### config.mk
export PLATFORM = ihp-sg13g2
export DESIGN_NAME = sequential_multiplier_128bit
export DESIGN_NICKNAME = d
export VERILOG_FILES = /design/src/rtl/rsa_pkg.sv /design/src/rtl/rsa_cond_add.sv /design/src/rtl/sequential_multiplier_128bit.sv
export SDC_FILE = /design/constraint.sdc
export NUM_CORES = 1
export LEC_CHECK = 0
export BUFFER_PORTS_ARGS = -buffer_cell sg13g2_buf_2
export CAP_MARGIN = 20
export CORE_ASPECT_RATIO = 0.75
export CORE_UTILIZATION = 55
export CTS_CLUSTER_SIZE = 5
export DETAILED_ROUTE_END_ITERATION = 7
export MAX_ROUTING_LAYER = Metal4
export PLACE_DENSITY = 0.86
export RECOVER_POWER = 50
export SLEW_MARGIN = 20
export SYNTH_ARGS = -nofsm -noshare
export SYNTH_HDL_FRONTEND = slang
export SYNTH_SLANG_ARGS = --single-unit
### constraint.sdc
create_clock -name clk -period 4.1 [get_ports clk]
set_clock_uncertainty 0.15 [all_clocks]
set_input_delay 0.205 -clock clk [delete_from_list [all_inputs] [get_ports clk]]
set_output_delay 0.205 -clock clk [all_outputs]
set_load 0.01 [all_outputs]
### src/rtl/rsa_pkg.sv
// Shared definitions for the RSA datapath engines (multiplier and divider).
// Both engines use the same handshake: a reset_n-low edge loads operands, and done rises when the result is ready.
package rsa_pkg;

  localparam int RSA_WIDTH = 128;

  typedef enum logic [1:0] {
    IDLE = 2'd0,
    BUSY = 2'd1,
    DONE = 2'd2
  } rsa_state_e;

  // reset_n level that loads new operands and restarts an engine
  localparam logic RSA_LOAD_LEVEL = 1'b0;

  function automatic int rsa_cnt_width(input int width);
    return $clog2(width) + 1;
  endfunction

endpackage

### src/rtl/rsa_cond_add.sv
// Adds y into x when en is high. The add is WIDTH+1 bits wide so the carry stays in the sum.
module rsa_cond_add #(
  parameter int WIDTH = 128
) (
  input  logic [WIDTH:0]   x,
  input  logic [WIDTH-1:0] y,
  input  logic             en,
  output logic [WIDTH:0]   sum
);

  assign sum = en ? (x + {1'b0, y}) : x;

endmodule

### src/rtl/sequential_multiplier_128bit.sv
// Radix-2 shift-and-add multiplier. It retires one multiplier bit per clock and has a fixed latency of WIDTH cycles.
// A low reset_n edge loads a and b and restarts the operation.
module sequential_multiplier_128bit
  import rsa_pkg::*;
#(
  parameter int WIDTH = RSA_WIDTH
) (
  input  logic               clk,
  input  logic               reset_n,
  input  logic [WIDTH-1:0]   a,
  input  logic [WIDTH-1:0]   b,
  output logic [2*WIDTH-1:0] p,
  output logic               done
);

  localparam int CW = rsa_cnt_width(WIDTH);

  rsa_state_e         state_reg = IDLE;
  rsa_state_e         state_next;
  logic [WIDTH-1:0]   a_reg = '0;
  logic [2*WIDTH:0]   acc_reg = '0;
  logic [2*WIDTH:0]   acc_next;
  logic [CW-1:0]      cnt_reg = '0;
  logic [CW-1:0]      cnt_next;
  logic [2*WIDTH-1:0] p_reg = '0;
  logic [2*WIDTH-1:0] p_next;
  logic               done_reg = 1'b0;
  logic               done_next;

  logic [WIDTH:0]     upper_sum;
  logic [2*WIDTH:0]   acc_shift;

  rsa_cond_add #(
    .WIDTH(WIDTH)
  ) u_cond_add (
    .x  (acc_reg[2*WIDTH:WIDTH]),
    .y  (a_reg),
    .en (acc_reg[0]),
    .sum(upper_sum)
  );

  // The multiplier bit just consumed shifts out of the bottom of the accumulator.
  assign acc_shift = {1'b0, upper_sum, acc_reg[WIDTH-1:1]};

  always_comb begin
    state_next = state_reg;
    acc_next   = acc_reg;
    cnt_next   = cnt_reg;
    p_next     = p_reg;
    done_next  = done_reg;
    case (state_reg)
      BUSY: begin
        acc_next = acc_shift;
        cnt_next = cnt_reg + CW'(1);
        if (cnt_reg == CW'(WIDTH - 1)) begin
          p_next     = acc_shift[2*WIDTH-1:0];
          done_next  = 1'b1;
          state_next = DONE;
        end
      end
      default: ;
    endcase
  end

  always_ff @(posedge clk) begin
    if (reset_n == RSA_LOAD_LEVEL) begin
      a_reg     <= a;
      acc_reg   <= {{(WIDTH + 1){1'b0}}, b};
      cnt_reg   <= '0;
      p_reg     <= '0;
      done_reg  <= 1'b0;
      state_reg <= BUSY;
    end else begin
      acc_reg   <= acc_next;
      cnt_reg   <= cnt_next;
      p_reg     <= p_next;
      done_reg  <= done_next;
      state_reg <= state_next;
    end
  end

  // Gating done with reset_n keeps a stale done from being seen on a load edge.
  assign done = done_reg & reset_n;
  assign p    = p_reg;

endmodule

==> Word level (Yosys, flattened, before mapping) <==
Index checks and enable logic that the tools add are counted.
{ "totals": {"register_bits": 651, "input_bits": 258, "out_inout_bits": 257, "word_cells": 17} }
{ "op_classes": {"add_sub_neg": 2, "n_eq_ne": 3, "muxes": 3, "n_bitwise": 1, "reduce_logical": 1} }
{ "ops": {"columns": ["op", "count"], "rows": [
  ["$mux W128", 2],
  ["$add A128 B128 Y129", 1],
  ["$mux W129", 1],
  ["$add A8 B1 Y8 const B", 1],
  ["$eq A8 B7 Y1 const B", 1],
  ["$eq A2 B1 Y1 const B", 1],
  ["$ne A2 B1 Y1 const B", 1],
  ["$reduce_and A2 Y1", 1],
  ["$and A1 B1 Y1", 1]
]} }

==> Longest topological paths before layout <==
Gate-level depths: netlist of run 1.
{ "logic_depth": {"word_depth": 4, "ltp_mapped": 23, "ltp_nobuf": 17} }

==> Hierarchy <==
Synthesis of run 1 repeated with hierarchy kept, for this count alone.
{ "hier_totals": {"cells_unflattened": 4637, "area_unflattened_um2": 75472.7} }
{ "modules_own_cells": {"columns": ["mod", "n_inst", "cells_per_inst", "area_per_inst_um2", "seq_area_each_um2"], "rows": [
  ["sequential_multiplier_128bit", 1, 2290, 52249.3, 31842.7],
  ["rsa_cond_add", 1, 2347, 23223.5, 0.0]
]} }

==> Worst setup path after synthesis of run 1 <==
No wires, ideal clock.
{ "synth_timing": {"path_kind": "flip-flop to flip-flop", "startpoint": "register acc_reg[144]", "endpoint": "register p_reg[251] (netlist: p[251])", "setup_time_ns": 0.125, "t_arrival_ns": 2.443, "required_ns": 3.825, "setup_slack_ns": 1.382, "path_stages_with_launch": 20, "n_path_buf": 2, "period_less_slack_ns": 2.718, "path_cell_list": "dfrbpq_1 -> buf_16 -> xnor2_1 -> or4_1 -> nor2_2 -> nand3_1 -> or4_1 -> buf_4 -> a221oi_1 -> o21ai_1 -> a21o_1 -> o21ai_1 -> a22oi_1 -> o21ai_1 -> a21oi_2 -> o21ai_1 -> xor2_1 -> and3_2 -> o21ai_1 -> a21oi_2"} }
{ "synth_via": {"elab_chain_len": 2} }
{ "synth_rtl": {"columns": ["element", "line_no", "source"], "rows": [
  ["from (decl)", "sequential_multiplier_128bit.sv:21", "logic [2*WIDTH:0] acc_reg = '0;"],
  ["from (signal assigned)", "sequential_multiplier_128bit.sv:68", "acc_reg <= {{(WIDTH + 1){1'b0}}, b};"],
  ["from (signal assigned)", "sequential_multiplier_128bit.sv:74", "acc_reg <= acc_next;"],
  ["$add A128 B128 Y129", "rsa_cond_add.sv:11", "assign sum = en ? (x + {1'b0, y}) : x;"],
  ["$mux W129", "rsa_cond_add.sv:11", null],
  ["to (signal assigned)", "sequential_multiplier_128bit.sv:76", "p_reg <= p_next;"],
  ["to (decl)", "sequential_multiplier_128bit.sv:25", "logic [2*WIDTH-1:0] p_reg = '0;"]
]} }
No other way between the ends.
A chain may end at the register's enable or synchronous reset.

==> Worst setup path in the final report of run 1 <==
{ "layout_timing": {"startpoint": "register acc_reg[141]", "endpoint": "register acc_reg[251]"} }
{ "layout_via": {"elab_chain_len": 2} }
{ "layout_rtl": {"columns": ["element", "line_no"], "rows": [
  ["$add A128 B128 Y129", "rsa_cond_add.sv:11"],
  ["$mux W129", "rsa_cond_add.sv:11"]
]} }
No other way between the ends.

==> impl_metrics.tcl, run 1 <==
set metrics [dict create \
    overflow 0 \
    grt_max_degree 17 \
    seqPwrFrac 0.422 \
    drive_above_1_share 0.0749 \
    cts_tree "done" \
    regToRegSetupSlack_ps 530 \
    crit_family "compound AO/OA/AOI/OAI gates" \
    clock_path_buffers 4 \
    min-delay-path-class "flop to flop" \
    worstSetupStartpoint "acc_reg[141]" \
    rsz0062_at_grt "false" \
    io_buffers 514 \
    worst_pin_slew_ps 982 \
    drv_cap 0 \
    vias 39400 \
    crit_chain "xnor2_1 -> or4_1 -> nor2_2 -> nand3_1 -> or4_1 -> a221oi_1 -> o21ai_1 -> a21o_1 -> o21ai_1 -> a22oi_1 -> o21ai_1 -> a21oi_2 -> o21ai_1 -> xor2_1 -> and3_2 -> o21ai_1 -> a21oi_2" \
    start_kind "flop" \
    path_buf_inv 0 \
    synthesis.instances 4904 \
    dieWidth_um 454 \
    violations "fanout limit" \
    antennaDiodeCount 0 \
    die_y_um 349 \
    dieArea_mm2 0.159 \
    rr_startpoint "acc_reg[141]" \
    syn2layout_area_growth_pct 26.1 \
    route.detailed.drc 0 \
    io_pins 515 \
    fin_crit_ps 3570 \
    ys_ff_latch 650 \
    drtIter0Drc 3207 \
    grt_use_total 0.212 \
    cts_resized 0 \
    cts_sinks 650 \
    yosysMostFrequentCell "a21oi_1" \
    synthTopCellsByArea "dfrbpq_1 (44%), a21oi_1 (8.7%), nor2_1 (7.0%), and2_1 (5.5%), o21ai_1 (4.9%)" \
    post-cts-setup-buffer-count 0 \
    maxSlewViolCount 0 \
    nWellTaps 0 \
    synth_largest_area_cell "dfrbpq_1" \
    grt_pass1_vias 38800 \
    ys_types 43 \
    gp_congestion 0.688 \
    run_status "complete, but fails checks" \
    path_common_cell "o21ai_1" \
    hpwl_mm 139 \
    relSlewSlack 0.608 \
    gr-max-usage-layer "Metal2" \
    synthTopCellsByCount "a21oi_1 (698), nor2_1 (697), dfrbpq_1 (650), and2_1 (442), buf_1 (423)" \
    tns_ps 0 \
    via_per_inst 6.27 \
    swShare 0.263 \
    seq_area_frac_synth 0.440 \
    first_pass_iters 7 \
    clk_latency_ps 400 \
    drv_fanout 1 \
    use_metal3 0.220 \
    postRouteAntennaNets 0 \
    crit_arrival_ps 3690 \
    finalSetupViolations 0 \
    cp.required_ps 4210 \
    whs_ps 149 \
    p_sw_mw 6.36 \
    hold_viol 0 \
    synth_area_mm2 0.0724 \
    power_frac_comb 0.207 \
    grt_pass1_wl_mm 287 \
    worstSetupEndpointType "flop" \
    crit_type "flop to flop" \
    power_frac_clock 0.371 \
    yosysWarnings 1 \
    final_util 0.704 \
    p_int_mw 17.8 \
    min_from "p[197]" \
    synth.top_cell.area_share 0.440 \
    hold_buffers 258 \
    synth_ff_type "dfrbpq_1" \
    grtUsagemetal4 0.0403 \
    antenna_found_initial 0 \
    start_util 0.558 \
    clk_pin_slew_worst_paths_ps 20 \
    clock.fmax_ghz 0.280 \
    critical_path.max_fanout 7 \
    grt_use_metal2 0.373 \
    vdd_ir_drop_max_mv 7.90 \
    cpPeakStageDelay_ps 310 \
    cts_htree_levels 5 \
    period_share 0.872 \
    wl_mm 193 \
    core_area_mm2 0.130 \
    row_count 82 \
    routedWlPerCell_um 30.7 \
    cp_slowest_cell "or4_1" \
    clock-root-buffer "buf_16" \
    syn_avg_cell_area_um2 14.8 \
    numCtsBuffers 179 \
    finalNetCount 6543 \
    leakage_nw 3120 \
    p_per_area_mw_per_mm2 265 \
]
## per-stage QoR
stage                     setup WS (ps)  total power, mW  cells  area, um^2
after detailed placement            618             14.8   5846       79400
after global placement              745             14.7   5846       79400
after CTS                           557             23.9   6285       91800
after floorplan                    1380             13.9   5553       77100
after global routing                309             25.0   6285       91300
final                               525             24.2   6285       91300
## power groups by stage
stage | Clock, mW | Sequential [mW] | Combinational [mW]
final | 8.99 | 10.2 | 5.02
after global routing | 9.27 | 10.3 | 5.46
after CTS | 8.92 | 10.2 | 4.83
after detailed placement | 0 | 10.2 | 4.62
after global placement | 0 | 10.2 | 4.51
after floorplan | 0 | 9.57 | 4.33
## layout by cell type, fill, tap and decap left out, types with 43 or more instances in the layout
master	synthesis	layout
a21oi_1	698	698
nor2_1	697	697
dfrbpq_1	650	650
tiehi	1	650
buf_1	423	609
and2_1	442	442
o21ai_1	395	395
nand2_1	335	335
dlygate4sd3_1	0	258
buf_2	90	258
xnor2_1	204	204
buf_16	4	181
xor2_1	156	156
mux2_1	131	131
or2_1	75	75
inv_1	66	67
a21o_1	58	58
a22oi_1	56	56
a221oi_1	53	53
nor3_1	49	49
nand2b_1	48	48
nand3_1	43	43
## metal layers
| layer | up-vias | wire [um] |
|---|---|---|
| Metal1 | 18900 | - |
| Metal5 | - | 0 |
| Metal3 | 2348 | 78100 |
| Metal4 | 0 | 23300 |
| Metal2 | 18200 | 91800 |
## final cells by class
type	instances	area, um^2
Clock buffer	181	8210
Timing Repair Buffer	1126	11000
Sequential cell	650	31800
Fill cell	5800	38400
Multi-Input combinational cell	3611	35200
Tie cell	650	4720
Inverter	67	365
## tightest hold or removal path, cell delays in order (launching register included)
cell and delay [ps]:
dfrbpq_1 170, nand2_1 40, a21oi_1 50
## worst paths after layout
check / end / cells after the start
min reg2reg: p[197] / 2
max reg2reg: acc_reg[251] / 17
max: acc_reg[251] / 17
min: p[197] / 2
## cell families after synthesis
logic type	count (synthesis)	share of synthesized area
flip-flops	650	0.440
XOR/XNOR	360	0.0721
buffers and inverters	642	0.0745
other	1	0.000100
AO/OA/AOI/OAI	1270	0.168
AND/OR/NAND/NOR	1850	0.213
multiplexers	131	0.0328
Power figures use the tool's default switching activity.
==> inputs of run 2 (changes only) <==
--- a/config.mk
+++ b/config.mk
@@ -17,4 +17,5 @@
 export SLEW_MARGIN = 20
 export SYNTH_ARGS = -nofsm -noshare
 export SYNTH_HDL_FRONTEND = slang
+export SYNTH_HIERARCHICAL = 1
 export SYNTH_SLANG_ARGS = --single-unit
==> impl_metrics.tcl, run 2 <==
set metrics [dict create \
    vias 40400 \
    synthTopCellsByCount "dfrbpq_1 (650), mux2_1 (513), nand2_1 (513), o21ai_1 (464), nand3_1 (345)" \
    relSlewSlack 0.563 \
    period_share 0.843 \
    clk_latency_ps 410 \
    synth_ff_type "dfrbpq_1" \
    routedWlPerCell_um 33.4 \
    synthesis.instances 4637 \
    cts_htree_levels 5 \
    fin_crit_ps 3460 \
    min-delay-path-class "flop to flop" \
    post-cts-setup-buffer-count 0 \
    synth.top_cell.area_share 0.422 \
    crit_cells 17 \
    drive_above_1_share 0.0776 \
    grt_use_total 0.214 \
    route.detailed.drc 0 \
    overflow 0 \
    worst_pin_slew_ps 1100 \
    drtIter0Drc 3725 \
    die_y_um 356 \
    antennaDiodeCount 0 \
    grt_pass1_wl_mm 300 \
    gp_congestion 0.699 \
    io_pins 515 \
    clock.fmax_ghz 0.289 \
    row_count 84 \
    numCtsBuffers 179 \
    synth_largest_area_cell "dfrbpq_1" \
    first_pass_iters 5 \
    report.power.total_mw 23.8 \
    core_area_mm2 0.136 \
    p_sw_mw 6.01 \
    seq_area_frac_synth 0.422 \
    power_frac_clock 0.383 \
    crit_type "flop to flop" \
    dieWidth_um 463 \
    path_buf_inv 0 \
    maxSlewViolCount 0 \
    cp.required_ps 4230 \
    io_buffers 514 \
    finalSetupViolations 0 \
    clock_path_buffers 4 \
    cts_resized 0 \
    cts_sinks 650 \
    rsz0062_at_grt "false" \
    cpPeakStageDelay_ps 410 \
    crit_family "compound AO/OA/AOI/OAI gates" \
    leakage_nw 3400 \
    yosysWarnings 4 \
    power_frac_comb 0.201 \
    synth_area_mm2 0.0755 \
    crit_chain "a21o_1 -> a221oi_1 -> or4_1 -> a21o_2 -> nand4_1 -> a21oi_2 -> o21ai_1 -> a221oi_1 -> o21ai_1 -> a21oi_2 -> nor4_2 -> or2_2 -> o21ai_1 -> mux2_1 -> xnor2_1 -> mux2_1 -> and2_1" \
    vdd_ir_drop_max_mv 6.08 \
    start_util 0.556 \
    critical_path.max_fanout 5 \
    cts_tree "done" \
    ys_ff_latch 650 \
    rr_startpoint "acc_reg[128]" \
    drv_fanout 1 \
    nWellTaps 0 \
    clk_pin_slew_worst_paths_ps 20 \
    via_per_inst 6.59 \
    cp_slowest_cell "a221oi_1" \
    finalNetCount 6381 \
    syn_avg_cell_area_um2 16.3 \
    seqPwrFrac 0.416 \
    crit_arrival_ps 3590 \
    clock-root-buffer "buf_16" \
    p_int_mw 17.8 \
    drv_cap 0 \
    p_per_area_mw_per_mm2 254 \
    worstSetupEndpointType "flop" \
    r2r_cells 17 \
    grt_max_degree 17 \
    tns_ps 0 \
    start_kind "flop" \
    min_from "p[33]" \
    path_common_cell "o21ai_1" \
    wl_mm 204 \
    antenna_found_initial 0 \
    yosysMostFrequentCell "dfrbpq_1" \
    violations "fanout limit" \
    postRouteAntennaNets 0 \
    worstSetupStartpoint "acc_reg[128]" \
    hold_viol 0 \
    hold_buffers 256 \
    hpwl_mm 134 \
    swShare 0.252 \
    hold_path_depth 2 \
    run_status "complete, but fails checks" \
    finalNonFillerCells 6123 \
    dp_cells 5686 \
    grt_pass1_vias 38600 \
    syn2layout_area_growth_pct 24.3 \
    final_cell_mix "buf_1 (658), dfrbpq_1 (650), tiehi (650), mux2_1 (513), nand2_1 (513)" \
    synthTopCellsByArea "dfrbpq_1 (42%), mux2_1 (12%), o21ai_1 (5.6%), xnor2_1 (5.5%), nand2_1 (4.9%)" \
    ys_types 41 \
    dieArea_mm2 0.165 \
    final_common_cell "buf_1" \
]
==> run 2: metal layers <==
| layer | GRT usage | part of all wire | wire length, um | vias up |
|---|---|---|---|---|
| Metal5 | - | 0 | 0 | - |
| Metal2 | 0.390 | 0.49 | 99600 | 19100 |
| Metal1 | - | - | - | 18600 |
| Metal4 | 0.0190 | 0.10 | 20800 | 0 |
| Metal3 | 0.228 | 0.41 | 83800 | 2696 |
==> run 2: logic make-up (layout without fill, tap and decap cells) <==
logic type / after synthesis / count (layout) / share of synthesized area
AO/OA/AOI/OAI: 856 / 856 / 0.113
XOR/XNOR: 368 / 368 / 0.0708
buffers and inverters: 652 / 1489 / 0.0873
flip-flops: 650 / 650 / 0.422
multiplexers: 513 / 513 / 0.123
other: 2 / 651 / 0.000192
AND/OR/NAND/NOR: 1596 / 1596 / 0.183
==> run 2: cell type report <==
type | instances | area [um^2]
fillers | 5880 | 41800
multi-input cells | 3333 | 37000
flip-flops and latches | 650 | 31800
repair buffers | 1171 | 11300
clock buffers | 181 | 8210
tie cells | 651 | 4720
inverters | 137 | 746
==> run 2: worst register-to-register path, delay by kind of cell, from the launching register on <==
family	cells	stage delay [ps]
and+or+nand+nor	5	730
muxes	2	350
DFF	1	210
AOI/OAI and AO/OA	9	1790
xor gates and xnor gates	1	130
==> run 2: path summary, 6_finish.rpt <==
kind / end / slack [ps]
worst max-delay path: acc_reg[248] / 640
worst min-delay path: p[33] / 140
worst max register to register: acc_reg[248] / 640
worst min register to register: p[33] / 140
==> run 2: stage by stage <==
step | util | hold WS, ps | cell area (um^2) | setup WS, ps
3_5_place_dp | 0.604 | 135 | 81900 | 679
4_1_cts | 0.695 | 61.0 | 94300 | 631
2_1_floorplan | - | 126 | 80200 | 1470
6_report | 0.692 | 138 | 93800 | 643
5_1_grt | 0.692 | 120 | 93800 | 365
3_3_place_gp | 0.604 | 131 | 81900 | 703
==> run 2: power groups by stage <==
stage / clock (mW) / combinational (mW) / sequential [mW]
2_1_floorplan: 0 / 3.87 / 9.51
3_3_place_gp: 0 / 4.26 / 9.89
3_5_place_dp: 0 / 4.37 / 9.93
4_1_cts: 8.96 / 4.61 / 9.88
5_1_grt: 9.39 / 5.17 / 9.97
6_report: 9.14 / 4.80 / 9.91
